**src/rtl/fft_pkg.sv**
```systemverilog
// Shared types and lane-pairing helpers for the radix-2 butterfly datapath.
// Used by fft_bfly_core and fft_bfly_r2_pipe.
package fft_pkg;

  localparam int IN_W_DEF  = 13;
  localparam int OUT_W_DEF = IN_W_DEF + 1;

  typedef logic signed [IN_W_DEF-1:0]  smp_in_t;
  typedef logic signed [OUT_W_DEF-1:0] smp_out_t;

  // Lane k is in the upper (difference) half of its group.
  function automatic bit is_diff_lane(int k, int stride);
    return (k % (2 * stride)) >= stride;
  endfunction

  // Partner lane of k within its group of 2*stride lanes.
  function automatic int pair_lane(int k, int stride);
    return is_diff_lane(k, stride) ? k - stride : k + stride;
  endfunction

  // Difference lanes in the upper half of their span take the -j rotation.
  function automatic bit rot_lane(int k, int stride);
    return (stride > 1) && is_diff_lane(k, stride) &&
           (((k % (2 * stride)) - stride) >= stride / 2);
  endfunction

endpackage

```
**src/rtl/fft_bfly_core.sv**
```systemverilog
// Combinational radix-2 sum/difference across all lanes.
// Lower half of each group gets sums, upper half gets differences.
module fft_bfly_core
  import fft_pkg::*;
#(
  parameter  int IN_W   = IN_W_DEF,
  parameter  int LANES  = 16,
  parameter  int STRIDE = 4,
  localparam int OUT_W  = IN_W + 1
) (
  input  logic [LANES*IN_W-1:0]  x_re,
  input  logic [LANES*IN_W-1:0]  x_im,
  output logic [LANES*OUT_W-1:0] y_re,
  output logic [LANES*OUT_W-1:0] y_im
);

  for (genvar k = 0; k < LANES; k++) begin : g_lane
    localparam int PL = pair_lane(k, STRIDE);
    localparam bit DF = is_diff_lane(k, STRIDE);
    localparam int LO = DF ? PL : k;
    localparam int HI = DF ? k : PL;

    logic [OUT_W-1:0] lo_re;
    logic [OUT_W-1:0] lo_im;
    logic [OUT_W-1:0] hi_re;
    logic [OUT_W-1:0] hi_im;

    assign lo_re = {x_re[LO*IN_W+IN_W-1], x_re[LO*IN_W +: IN_W]};
    assign lo_im = {x_im[LO*IN_W+IN_W-1], x_im[LO*IN_W +: IN_W]};
    assign hi_re = {x_re[HI*IN_W+IN_W-1], x_re[HI*IN_W +: IN_W]};
    assign hi_im = {x_im[HI*IN_W+IN_W-1], x_im[HI*IN_W +: IN_W]};

    if (DF) begin : g_diff
      assign y_re[k*OUT_W +: OUT_W] = lo_re - hi_re;
      assign y_im[k*OUT_W +: OUT_W] = lo_im - hi_im;
    end else begin : g_sum
      assign y_re[k*OUT_W +: OUT_W] = lo_re + hi_re;
      assign y_im[k*OUT_W +: OUT_W] = lo_im + hi_im;
    end
  end

endmodule

```
**src/rtl/fft_bfly_r2_pipe.sv**
```systemverilog
// Two-stage radix-2 butterfly with -j rotation, handshake and framing.
// Optional FFT_BFLY_SCALE_EN adds per-beat scale_half rounding.
module fft_bfly_r2_pipe
  import fft_pkg::*;
#(
  parameter  int IN_W        = IN_W_DEF,
  parameter  int LANES       = 16,
  parameter  int STRIDE      = 4,
  parameter  int FRAME_BEATS = 32,
  localparam int OUT_W       = IN_W + 1
) (
  input  logic                   clk,
  input  logic                   rstn,
  input  logic                   in_valid,
  output logic                   in_ready,
  input  logic                   in_sof,
  input  logic [LANES*IN_W-1:0]  in_real,
  input  logic [LANES*IN_W-1:0]  in_imag,
  input  logic                   rot_en,
`ifdef FFT_BFLY_SCALE_EN
  input  logic                   scale_half,
`endif
  output logic                   out_valid,
  input  logic                   out_ready,
  output logic                   out_sof,
  output logic                   out_eof,
  output logic [LANES*OUT_W-1:0] out_real,
  output logic [LANES*OUT_W-1:0] out_imag,
  output logic                   frame_err,
  input  logic                   err_clr
);

  localparam int CW = $clog2(FRAME_BEATS);
  localparam int LW = LANES * OUT_W;
  localparam logic [CW-1:0] LAST = CW'(FRAME_BEATS - 1);

  logic          s1_valid;
  logic [LW-1:0] s1_re;
  logic [LW-1:0] s1_im;
  logic          s1_rot;
  logic          s1_sof;
  logic          s1_eof;
`ifdef FFT_BFLY_SCALE_EN
  logic          s1_scale;
`endif

  logic [CW-1:0] beat_cnt;
  logic [CW-1:0] beat_idx;
  logic          s2_load;
  logic          s1_load;
  logic          in_fire;
  logic          err_set;
  logic [LW-1:0] core_re;
  logic [LW-1:0] core_im;
  logic [LW-1:0] s2_re;
  logic [LW-1:0] s2_im;

  assign s2_load  = !out_valid || out_ready;
  assign s1_load  = !s1_valid || s2_load;
  assign in_ready = s1_load;
  assign in_fire  = in_valid && s1_load;
  assign beat_idx = in_sof ? '0 : beat_cnt;
  assign err_set  = in_fire &&
                    (in_sof ? (beat_cnt != '0) : (beat_cnt == '0));

  fft_bfly_core #(
    .IN_W   (IN_W),
    .LANES  (LANES),
    .STRIDE (STRIDE)
  ) u_core (
    .x_re (in_real),
    .x_im (in_imag),
    .y_re (core_re),
    .y_im (core_im)
  );

`ifdef FFT_BFLY_SCALE_EN
  function automatic logic [OUT_W-1:0] half_rnd(
    input logic [OUT_W-1:0] v
  );
    logic [OUT_W:0] t;
    t = {v[OUT_W-1], v} + (OUT_W+1)'(1);
    return t[OUT_W:1];
  endfunction
`endif

  // Stage 2 next value: rotate upper difference lanes, then scale.
  always_comb begin
    s2_re = s1_re;
    s2_im = s1_im;
    for (int k = 0; k < LANES; k++) begin
      if (s1_rot && rot_lane(k, STRIDE)) begin
        s2_re[k*OUT_W +: OUT_W] = s1_im[k*OUT_W +: OUT_W];
        s2_im[k*OUT_W +: OUT_W] = -s1_re[k*OUT_W +: OUT_W];
      end
`ifdef FFT_BFLY_SCALE_EN
      if (s1_scale) begin
        s2_re[k*OUT_W +: OUT_W] = half_rnd(s2_re[k*OUT_W +: OUT_W]);
        s2_im[k*OUT_W +: OUT_W] = half_rnd(s2_im[k*OUT_W +: OUT_W]);
      end
`endif
    end
  end

  // Stage 1: capture sums/differences with beat attributes.
  always_ff @(posedge clk or negedge rstn) begin
    if (!rstn) begin
      s1_valid <= 1'b0;
      s1_re    <= '0;
      s1_im    <= '0;
      s1_rot   <= 1'b0;
      s1_sof   <= 1'b0;
      s1_eof   <= 1'b0;
`ifdef FFT_BFLY_SCALE_EN
      s1_scale <= 1'b0;
`endif
    end else if (s1_load) begin
      s1_valid <= in_valid;
      if (in_fire) begin
        s1_re  <= core_re;
        s1_im  <= core_im;
        s1_rot <= rot_en;
        s1_sof <= (beat_idx == '0);
        s1_eof <= (beat_idx == LAST);
`ifdef FFT_BFLY_SCALE_EN
        s1_scale <= scale_half;
`endif
      end
    end
  end

  // Frame position and sticky framing error; set beats clear.
  always_ff @(posedge clk or negedge rstn) begin
    if (!rstn) begin
      beat_cnt  <= '0;
      frame_err <= 1'b0;
    end else begin
      if (in_fire)
        beat_cnt <= (beat_idx == LAST) ? '0 : beat_idx + CW'(1);
      if (err_set)
        frame_err <= 1'b1;
      else if (err_clr)
        frame_err <= 1'b0;
    end
  end

  // Stage 2: output registers, held while downstream stalls.
  always_ff @(posedge clk or negedge rstn) begin
    if (!rstn) begin
      out_valid <= 1'b0;
      out_real  <= '0;
      out_imag  <= '0;
      out_sof   <= 1'b0;
      out_eof   <= 1'b0;
    end else if (s2_load) begin
      out_valid <= s1_valid;
      if (s1_valid) begin
        out_real <= s2_re;
        out_imag <= s2_im;
        out_sof  <= s1_sof;
        out_eof  <= s1_eof;
      end
    end
  end

endmodule

```
**config.mk**
```make
export PLATFORM = asap7
export DESIGN_NAME = fft_bfly_r2_pipe
export DESIGN_NICKNAME = d
export VERILOG_FILES = /design/src/rtl/fft_pkg.sv /design/src/rtl/fft_bfly_core.sv /design/src/rtl/fft_bfly_r2_pipe.sv
export SDC_FILE = /design/constraint.sdc
export NUM_CORES = 2
export LEC_CHECK = 0
export ABC_AREA = 1
export BUFFER_PORTS_ARGS = -buffer_cell BUFx3_ASAP7_75t_R
export CAP_MARGIN = 20
export CORE_UTILIZATION = 40
export CORNER = WC
export CTS_BUF_LIST = BUFx16f_ASAP7_75t_R
export DETAILED_ROUTE_END_ITERATION = 8
export HOLD_SLACK_MARGIN = 3.0
export SETUP_SLACK_MARGIN = 2.0
export SYNTH_ARGS = -nofsm -noshare
export SYNTH_HDL_FRONTEND = slang
export SYNTH_HIERARCHICAL = 1
export SYNTH_MINIMUM_KEEP_SIZE = 0
export SYNTH_SLANG_ARGS = --single-unit
```
**constraint.sdc**
```tcl
# times in ps, capacitances in fF
create_clock -name clk -period 859 [get_ports clk]
set_clock_uncertainty 20 [all_clocks]
set_input_delay 85.9 -clock clk [delete_from_list [all_inputs] [get_ports clk]]
set_output_delay 85.9 -clock clk [all_outputs]
set_load 1 [all_outputs]
```
**asap7_excerpts/config.mk**
```make
# Excerpt of asap7/config.mk
# A value set with ?= is a default, which the design's own settings replace.
export DONT_USE_CELLS          = *x1p*_ASAP7* *xp*_ASAP7*
export DONT_USE_CELLS          += SDF* ICG*
export MIN_ROUTING_LAYER       ?= M2
export MIN_CLK_ROUTING_LAYER   ?= M4
export MAX_ROUTING_LAYER       ?= M7
```
**asap7_excerpts/tech.lef**
```lef
# Excerpt of asap7/lef/asap7_tech_1x_201209.lef
LAYER M1
  TYPE ROUTING ;
  DIRECTION VERTICAL ;
  PITCH 0.036 ;
  WIDTH 0.018 ;
END M1
LAYER M2
  TYPE ROUTING ;
  DIRECTION HORIZONTAL ;
  WIDTH 0.018 ;
  PITCH 0.045 0.036 ;
END M2
LAYER M3
  TYPE ROUTING ;
  DIRECTION VERTICAL ;
  PITCH 0.036 ;
  WIDTH 0.018 ;
END M3
LAYER M4
  TYPE ROUTING ;
  DIRECTION HORIZONTAL ;
  PITCH 0.048 ;
  WIDTH 0.024 ;
END M4
LAYER M5
  TYPE ROUTING ;
  DIRECTION VERTICAL ;
  PITCH 0.048 ;
  WIDTH 0.024 ;
END M5
LAYER M6
  TYPE ROUTING ;
  DIRECTION HORIZONTAL ;
  PITCH 0.064 ;
  WIDTH 0.032 ;
END M6
LAYER M7
  TYPE ROUTING ;
  DIRECTION VERTICAL ;
  PITCH 0.064 ;
  WIDTH 0.032 ;
  TYPE ROUTING ;
  DIRECTION VERTICAL ;
END M7
# Excerpt of asap7/lef/asap7sc7p5t_28_R_1x_220121a.lef
SITE asap7sc7p5t
  CLASS CORE ;
  SIZE 0.054 BY 0.270 ;
END asap7sc7p5t
```
**asap7_excerpts/setRC.tcl**
```tcl
# Excerpt of asap7/setRC.tcl
# Resistance in kohm and capacitance in fF, per um of wire. Final timing uses extracted values instead.
set_layer_rc -layer M2 -resistance 4.62311E-02 -capacitance 1.84542E-01
set_layer_rc -layer M3 -resistance 3.63251E-02 -capacitance 1.53955E-01
set_layer_rc -layer M4 -resistance 2.03083E-02 -capacitance 1.89434E-01
set_layer_rc -layer M5 -resistance 1.93005E-02 -capacitance 1.71593E-01
set_layer_rc -layer M6 -resistance 1.18619E-02 -capacitance 1.76146E-01
set_layer_rc -layer M7 -resistance 1.25311E-02 -capacitance 1.47030E-01
set_wire_rc -signal -resistance 3.23151E-02 -capacitance 1.73323E-01
set_wire_rc -clock -resistance 5.13971E-02 -capacitance 1.44549E-01
```
**asap7_excerpts/cells.lib**
```liberty
/* Parts of the Liberty data used for synthesis and timing (excerpt, values as in the source).
   Cells: for some kinds of gate, the type with the most total area after synthesis. Some cells of
   the worst setup path after layout are included. Some of that path's arcs have their delay table,
   with only the index points near the path's slews and loads. Further tables are examples, with
   their first few index points only. Units and nominal conditions, the same in each file, are given
   once. Other cells, attributes and tables are omitted. */
/* asap7/lib/NLDM/asap7sc7p5t_AO_RVT_SS_nldm_211120.lib.gz */
library (asap7sc7p5t_AO_RVT_SS_nldm_211120) {
  delay_model : table_lookup;
  capacitive_load_unit (1,ff);
  leakage_power_unit : "1pW";
  time_unit : "1ps";
  voltage_unit : "1V";
  nom_temperature : 100;
  nom_voltage : 0.63;
  operating_conditions (PVT_0P63V_100C) {
    process : 1;
    temperature : 100;
    voltage : 0.63;
  }
  lu_table_template (delay_template_7x7_x1) {
    variable_1 : input_net_transition;
    variable_2 : total_output_net_capacitance;
  }
  cell (AO21x1_ASAP7_75t_R) {
    area : 0.08748;
    leakage_power () {
      value : 1595.57;
    }
    pin (Y) {
      direction : output;
      function : "(A1 * A2) + (B)";
    }
    pin (A1) {
      direction : input;
      capacitance : 0.514506;
    }
    pin (A2) {
      direction : input;
      capacitance : 0.528252;
    }
    pin (B) {
      direction : input;
      capacitance : 0.529141;
    }
  }
  cell (AO21x2_ASAP7_75t_R) {
    area : 0.10206;
    pin (Y) {
      direction : output;
      function : "(A1 * A2) + (B)";
      timing () {
        related_pin : "A1";
        timing_sense : positive_unate;
        timing_type : combinational;
        cell_fall (delay_template_7x7_x1) {
          index_1 ("40, 80, 160");
          index_2 ("11.52, 23.04, 46.08");
          values ( \
            "76.736, 105.008, 161.153", \
            "87.641, 116.129, 172.059", \
            "103.447, 132.026, 188.08" \
          );
        }
      }
    }
    pin (A1) {
      direction : input;
      capacitance : 0.514953;
    }
    pin (A2) {
      direction : input;
      capacitance : 0.529686;
    }
    pin (B) {
      direction : input;
      capacitance : 0.530288;
    }
  }
}
/* asap7/lib/NLDM/asap7sc7p5t_INVBUF_RVT_SS_nldm_220122.lib.gz */
library (asap7sc7p5t_INVBUF_RVT_SS_nldm_211120) {
  lu_table_template (delay_template_7x7_x1) {
    variable_1 : input_net_transition;
    variable_2 : total_output_net_capacitance;
  }
  cell (BUFx6f_ASAP7_75t_R) {
    area : 0.1458;
    pin (Y) {
      direction : output;
      function : "A";
      timing () {
        related_pin : "A";
        timing_sense : positive_unate;
        timing_type : combinational;
        cell_rise (delay_template_7x7_x1) {
          index_1 ("80, 160, 320");
          index_2 ("46.08, 92.16, 184.32");
          values ( \
            "90.5078, 140.126, 239.295", \
            "104.113, 153.693, 252.871", \
            "122.668, 172.183, 271.924" \
          );
        }
      }
    }
    pin (A) {
      direction : input;
      capacitance : 1.11924;
    }
  }
  cell (INVx11_ASAP7_75t_R) {
    area : 0.18954;
    pin (Y) {
      direction : output;
      function : "!A";
      timing () {
        related_pin : "A";
        timing_sense : negative_unate;
        timing_type : combinational;
        cell_rise (delay_template_7x7_x1) {
          index_1 ("80, 160, 320");
          index_2 ("46.08, 92.16");
          values ( \
            "60.5448, 88.495", \
            "81.5414, 117.323", \
            "109.494, 158.485" \
          );
        }
      }
    }
    pin (A) {
      direction : input;
      capacitance : 5.8646;
    }
  }
}
/* asap7/lib/NLDM/asap7sc7p5t_SEQ_RVT_SS_nldm_220123.lib */
library (asap7sc7p5t_SEQ_RVT_SS_nldm_220123) {
  lu_table_template (delay_template_7x7) {
    variable_1 : input_net_transition;
    variable_2 : total_output_net_capacitance;
  }
  power_lut_template (passive_power_template_7x1) {
    variable_1 : input_transition_time;
  }
  cell (DFFASRHQNx1_ASAP7_75t_R) {
    area : 0.37908;
    leakage_power () {
      value : 4004.39;
    }
    pin (QN) {
      direction : output;
      function : "IQN";
      timing () {
        related_pin : "CLK";
        timing_sense : non_unate;
        timing_type : rising_edge;
        cell_rise (delay_template_7x7) {
          index_1 ("20, 40, 80");
          index_2 ("1.44, 2.88, 5.76, 11.52");
          values ( \
            "89.1247, 102.605, 124.919, 163.711", \
            "96.0466, 109.524, 131.846, 170.7", \
            "106.946, 120.426, 142.748, 181.592" \
          );
        }
      }
    }
    pin (CLK) {
      direction : input;
      capacitance : 0.433982;
      internal_power () {
        when : "(!D * !RESETN * !SETN * !QN)";
        rise_power (passive_power_template_7x1) {
          index_1 ("5, 10, 20");
          values ( \
            "0.212268, 0.210696, 0.208206" \
          );
        }
      }
    }
    pin (D) {
      direction : input;
      capacitance : 0.527811;
    }
    pin (RESETN) {
      direction : input;
      capacitance : 0.704025;
    }
    pin (SETN) {
      direction : input;
      capacitance : 1.02641;
    }
    ff (IQN,IQNN) {
      clear : "!SETN";
      clocked_on : "CLK";
      next_state : "!D";
      preset : "!RESETN";
    }
  }
}
/* asap7/lib/NLDM/asap7sc7p5t_SIMPLE_RVT_SS_nldm_211120.lib.gz */
library (asap7sc7p5t_SIMPLE_RVT_SS_nldm_211120) {
  lu_table_template (delay_template_7x7_x1) {
    variable_1 : input_net_transition;
    variable_2 : total_output_net_capacitance;
  }
  power_lut_template (power_template_7x7_x1) {
    variable_1 : input_transition_time;
    variable_2 : total_output_net_capacitance;
  }
  cell (NOR2x1_ASAP7_75t_R) {
    area : 0.08748;
    leakage_power () {
      value : 1352.53;
    }
    pin (Y) {
      direction : output;
      function : "(!A * !B)";
      timing () {
        related_pin : "B";
        timing_sense : negative_unate;
        timing_type : combinational;
        cell_fall (delay_template_7x7_x1) {
          index_1 ("80, 160, 320");
          index_2 ("0.72, 1.44");
          values ( \
            "27.8939, 35.2207", \
            "38.4387, 48.4326", \
            "53.7454, 67.3051" \
          );
        }
      }
      internal_power () {
        related_pin : "B";
        rise_power (power_template_7x7_x1) {
          index_1 ("5, 10, 20");
          index_2 ("0.72, 1.44, 2.88");
          values ( \
            "0.179063, 0.181669, 0.1831", \
            "0.174262, 0.177388, 0.180003", \
            "0.170389, 0.172932, 0.176836" \
          );
        }
      }
    }
    pin (A) {
      direction : input;
      capacitance : 0.940205;
    }
    pin (B) {
      direction : input;
      capacitance : 0.955654;
    }
  }
  cell (NOR2x2_ASAP7_75t_R) {
    area : 0.1458;
    pin (Y) {
      direction : output;
      function : "(!A * !B)";
      timing () {
        related_pin : "A";
        timing_sense : negative_unate;
        timing_type : combinational;
        cell_fall (delay_template_7x7_x1) {
          index_1 ("40, 80");
          index_2 ("2.88, 5.76, 11.52");
          values ( \
            "28.217, 35.8655, 49.7861", \
            "38.6908, 49.063, 65.4783" \
          );
        }
      }
    }
    pin (A) {
      direction : input;
      capacitance : 1.81013;
    }
    pin (B) {
      direction : input;
      capacitance : 1.92722;
    }
  }
}
```
* After elaboration in Yosys (flattened, before gate mapping)
Cells that the tools add are included. Widths: inputs -> output; s select.
Cells by class: reductions and logical operators 12, multiplexer cells 13, equal/unequal tests 1, $add $sub $neg 37
Operator list (count):
- $add 13x13->14 | 16
- $sub 13x13->14 | 16
- $mux 14 | 8
- $neg 14->14 | 4
- $logic_not 5->1 | 2
- $mux 5 | 2
- $add 5x1->5 const B | 1
- $eq 5x5->1 const B | 1
- $reduce_bool 5->1 | 1
- $reduce_and 2->1 | 2
- $mux 1 | 3
- $logic_and 1x1->1 | 2
- $logic_not 1->1 | 2
- $logic_or 1x1->1 | 2
- $reduce_bool 2->1 | 1
Word-level totals: logic and storage cells 76, register bits 909, input port bits 423

* Longest topological paths before layout
word-level depth 6, gate-level depth with buffers 12

* Cells and area by module
The synthesis kept the hierarchy.
Modules (own cells, without submodules):
- fft_bfly_r2_pipe | cells each 3845, times used 1, sequential area each 344.584 um^2, area an instance 588.770 um^2
- fft_bfly_core | cells each 3208, times used 1, sequential area each 0.000 um^2, area an instance 321.022 um^2

* Worst setup path after synthesis
No wires, ideal clock.
kind input to register, start input port in_real[182], end register s1_re[152], cell stages on the path 12, setup time 34.8 ps, required time 804.2 ps, setup slack 349.8 ps, arrival time 454.5 ps, path through NAND2x1 > INVx1 > FAx1 > INVx1 > MAJx2 > AOI21x1 > OAI21x1 > AO21x1 > AO21x1 > FAx1 > INVx1 > AO21x1
On the way: cells in the longest elaborated chain, start to end 1
RTL lines:
- from (decl) | line fft_bfly_r2_pipe.sv:17 | input logic [LANES*IN_W-1:0] in_real,
- $add 13x13->14 | line fft_bfly_core.sv:37 | assign y_re[k*OUT_W +: OUT_W] = lo_re + hi_re;
- named net core_re[152] | line fft_bfly_r2_pipe.sv:53 | logic [LW-1:0] core_re;
- to (signal assigned) | line fft_bfly_r2_pipe.sv:120 | s1_re <= core_re;
- to (decl) | line fft_bfly_r2_pipe.sv:38 | logic [LW-1:0] s1_re;
The timed path passes the listed nets, and every way through them passes these cells. A chain may end at the register's enable or synchronous reset.

* Final worst setup path
start register out_valid, end register s1_im[25]
On the way: cells in the longest elaborated chain, start to end 5
RTL lines:
- from (decl) | line fft_bfly_r2_pipe.sv:23 | output logic out_valid,
- from (signal assigned) | line fft_bfly_r2_pipe.sv:156 | out_valid <= s1_valid;
- $logic_not 1->1 (*) | line fft_bfly_r2_pipe.sv:58 | assign s2_load = !out_valid || out_ready;
- $logic_or 1x1->1 (*) | line fft_bfly_r2_pipe.sv:58
- $logic_or 1x1->1 (*) | line fft_bfly_r2_pipe.sv:59 | assign s1_load = !s1_valid || s2_load;
- $logic_and 1x1->1 | line fft_bfly_r2_pipe.sv:61 | assign in_fire = in_valid && s1_load;
- $reduce_and 2->1 (no source line) (*)
- to (signal assigned) | line fft_bfly_r2_pipe.sv:121 | s1_im <= core_im;
- to (decl) | line fft_bfly_r2_pipe.sv:39 | logic [LW-1:0] s1_im;
Every way passes the cells marked *; elsewhere a longest branch is shown, timed or not.

* Cells and area after synthesis, for the excerpt's cell types
Cells by type:
- DFFASRHQNx1 | count 909, total area 344.584 um^2
- NOR2x1 | count 1105, total area 96.665 um^2
- AO21x1 | count 961, total area 84.068 um^2
- NOR2x2 | count 13, total area 1.895 um^2
- AO21x2 | count 2, total area 0.204 um^2
- BUFx6f | count 1, total area 0.146 um^2
- types not in the excerpt (37) | count 4062, total area 382.229 um^2
- total | count 7053, total area 909.792 um^2

* Worst setup path after layout, arc by arc
With extracted wires. A load is pins plus wire; the timer also models wire resistance, so a delay can differ from the table's value at that load.
Start of the path: kind register to register, launch clock arrival 129.1 ps
Arcs:
- DFFASRHQNx1 | pins CLK -> QN, edge in and out rise -> rise, input wire delay 0.0 ps, input slew 21.6 ps, fanout 3, load 3.58 fF, arc delay 108.4 ps
- NOR2x2 | pins A -> Y, edge in and out rise -> fall, input wire delay 0.4 ps, input slew 73.2 ps, fanout 4, load 3.73 fF, arc delay 39.7 ps
- AO21x2 | pins A1 -> Y, edge in and out fall -> fall, input wire delay 0.3 ps, input slew 40.1 ps, fanout 23, load 20.63 fF, arc delay 94.6 ps
- INVx11 | pins A -> Y, edge in and out fall -> rise, input wire delay 9.2 ps, input slew 125.0 ps, fanout 59, load 67.81 fF, arc delay 75.9 ps
- BUFx6f | pins A -> Y, edge in and out rise -> rise, input wire delay 33.5 ps, input slew 166.7 ps, fanout 84, load 72.33 fF, arc delay 115.3 ps
- NOR2x1 | pins B -> Y, edge in and out rise -> fall, input wire delay 32.9 ps, input slew 222.3 ps, fanout 1, load 0.80 fF, arc delay 45.7 ps
- AO21x1 | pins B -> Y, edge in and out fall -> fall, input wire delay 0.1 ps, input slew 48.5 ps, fanout 1, load 0.61 fF, arc delay 40.3 ps
At the end point: arrival time 725.5 ps, required time 949.9 ps, setup slack 224.4 ps

==> impl_metrics.yaml <==
sta:
  max_freq_mhz: 1580
  drv_slew: 0
  maxSlewHeadroom_pct: 17.3
  min_period_over_period_pct: 73.9
  tightest_slew_ps: 264
  post-route-min-period_ps: 635
  rsz0062_at_grt: "false"
  fin_setup_tns_ps: 0
  finalSetupViolations: 0
  finalHoldViolations: 0
clock_network:
  cts_htree_levels: 2
  clk_pin_slew_worst_paths_ps: 23
  cts_tree: "built"
  cts_buffers: 57
  clock_latency_ps: 130
  cts.path.max_buffers: 3
  clkSinkCount: 909
  clockRootBuffer: "BUFx16f"
floorplan:
  dieArea_mm2: 0.00247
  dieHeight_um: 49.7
  initial_core_util_pct: 40.2
  rows: 176
  io_pins: 876
  die_x_um: 49.7
  core_mm2: 0.00226
setup_path:
  worstSetupStartpointType: "flip-flop"
  arrival_ps: 725
  critPathCaptureType: "flip-flop"
  crit_chain: "NOR2x2 > AO21x2 > INVx11 > BUFx6f > NOR2x1 > AO21x1"
  critPathMaxStageDelay_ps: 115
  path_max_fanout: 84
  critPathTopFamily: "buffers and inverters"
  cp.required_ps: 950
  cp_num_buf_inv: 2
  critPathKind: "reg2reg"
  critical_path.slowest_cell: "BUFx6f"
power_and_ir_drop:
  p_leak_nw: 9650
  total_power_mw: 3.53
  pwr-share-comb_pct: 40.5
  swShare_pct: 36.1
  p_int_mw: 2.24
  ir_drop_v: 0.00219
  seq_power_share_pct: 37.8
  pwr_density_cell_mw_per_mm2: 3350
  clockPowerShare_pct: 21.7
  switchingPower_mw: 1.27
global_routing:
  grt_use_total_pct: 11.1
  grt.overflow.total: 0
  grt_pass1_vias: 58800
  grt_pass1_wl_mm: 34.6
  grt_max_degree: 92
route:
  wl_per_cell_um: 2.49
  wl_m2_mm: 9.28
  drt_wl_total_mm: 23.2
  drtIter0Drc: 1433
  first_pass_iters: 6
  dr_total_vias: 63800
  wl_m4_mm: 2.38
  final_antenna_net_count: 0
  wl_m3_mm: 10.2
  routed_via_density: 6.85
  drcViolationCount: 0
cells_and_area:
  layout_commonest_cell: "INVx1"
  final_nets: 9319
  layout_common_cells: "1230 x INVx1, 1105 x NOR2x1, 961 x AO21x1"
  diodes: 0
  layout-drive-gt1-share_pct: 25.7
  nFillCells: 12000
  final-seq-area_um2: 345
  multiInputGateArea_um2: 483
  syn2layout_area_growth_pct: 15.7
job:
  maxCapViolCount: 0
synth:
  ys_ff_latch: 909
  ys_seq_area_share_pct: 37.9
  netlist_instances: 7053
  synth_compound_area_share_pct: 20.3
  synthXorXnorAreaFrac_pct: 8.91
  synth_area_um2: 910
  synthFlopType: "DFFASRHQNx1"
  synth-simple-area-share_pct: 21.4
  ys_types: 43
  synth_comb_area_leader: "simple AND/OR/NAND/NOR gates"
  synthArstFlopShare_pct: 100
  synth_warnings: 33
  synthAdderAreaFrac_pct: 2.46
  avgSynthCellArea_um2: 0.129
hold_path:
  min_path_type: "in2reg"
placed_design:
  port_buffers: 875
  place.gp.congestion: 0.589
  dpl.hpwl_mm: 18.7
run_status:
  outcome: "completed"
==> final timing paths <==
| path | slack [ps] | startpoint | to | depth (start not counted) |
|---|---|---|---|---|
| worst max-delay path | 224 | out_valid | s1_im[25] | 6 |
| max in group asynchronous | 540 | rstn | out_imag[206] | 5 |
| worst min-delay path | 20 | in_imag[131] | s1_im[197] | 4 |
| min in group asynchronous | 37 | rstn | out_imag[22] | 4 |
| worst max register to register | 224 | out_valid | s1_im[25] | 6 |
| worst min register to register | 62 | out_imag[206] | out_imag[206] | 1 |
==> power by group through the flow <==
stage	clock network (mW)	registers, mW	logic (mW)
floorplan	0	1.31	1.02
global placement	0	1.35	1.42
detailed placement	0	1.35	1.43
CTS	0.778	1.34	1.44
global route	0.809	1.35	1.51
finish	0.764	1.33	1.43
==> cell families (layout without fill, tap and decap cells) <==
kind of cell / Yosys count / count (layout)
AOI/OAI and AO/OA: 1826 / 1826
xor gates and xnor gates: 504 / 504
adders and majority gates: 135 / 135
buffers and inverters: 1528 / 2445
DFF: 909 / 909
other: 1 / 909
and+or+nand+nor: 2150 / 2150
==> sequential cells by signal, summed over array words and instances (netlist names), 5 cells and up <==
signal / cells
beat_cnt: 5
out_imag: 224
out_real: 224
s1_re: 224
s1_im: 224
==> cell type report <==
cell class | instances | area share [%]
tie cells | 909 | 3.78
clock inverters | 46 | 0.375
repair buffers | 1065 | 8.82
inverters | 1275 | 5.40
well taps | 441 | 1.22
flip-flops and latches | 909 | 32.7
clock buffers | 59 | 1.80
multi-input cells | 4615 | 45.9
==> worst min-delay path, stage by stage <==
cell and delay, ps:
BUFx3 31, FAx1 30, INVx1 14, AO21x1 30
==> cells in the mapped netlist, drive strengths merged, types with 45 or more instances <==
master	count	area share [%]
BUF	253	2.8
NOR2	1118	11
INV	1275	6.2
OA21	115	1.3
MAJ	71	1.0
AOI21	279	3.6
NAND2	626	6.2
XNOR2	97	1.7
AO21	963	9.3
FA	64	1.4
AND2	265	2.6
OA211	60	0.77
OAI21	358	4.6
XOR2	407	7.2
NAND3	45	0.79
DFFASRHQN	909	38
==> stage by stage <==
stage	hold slack (ps)	cell area [um2]	setup WS, ps	utilization (%)	cells
3_3_place_gp	61.7	1020	253	45.1	9097
6_report	20.2	1050	224	46.5	9319
3_5_place_dp	61.8	1020	248	45.1	9097
2_1_floorplan	37.7	950	350	-	7961
4_1_cts	3.12	1050	236	46.5	9319
5_1_grt	11.0	1050	197	46.5	9319
==> what timing repair did <==
action,CTS,global route
hold buffers,117,0
setup buffers,0,0
hold endpoints to repair,137,0
==> routing by layer <==
metal | vias up | track usage [%] | part of all wire [%]
M7 | - | 0 | 0
M6 | 0 | 0 | 0
M5 | 2 | 3.97 | 5.9
M4 | 664 | 3.94 | 10
M3 | 3151 | 20.1 | 44
M2 | 35700 | 26.9 | 40
M1 | 24300 | - | -
(Power assumes the default switching activity.)
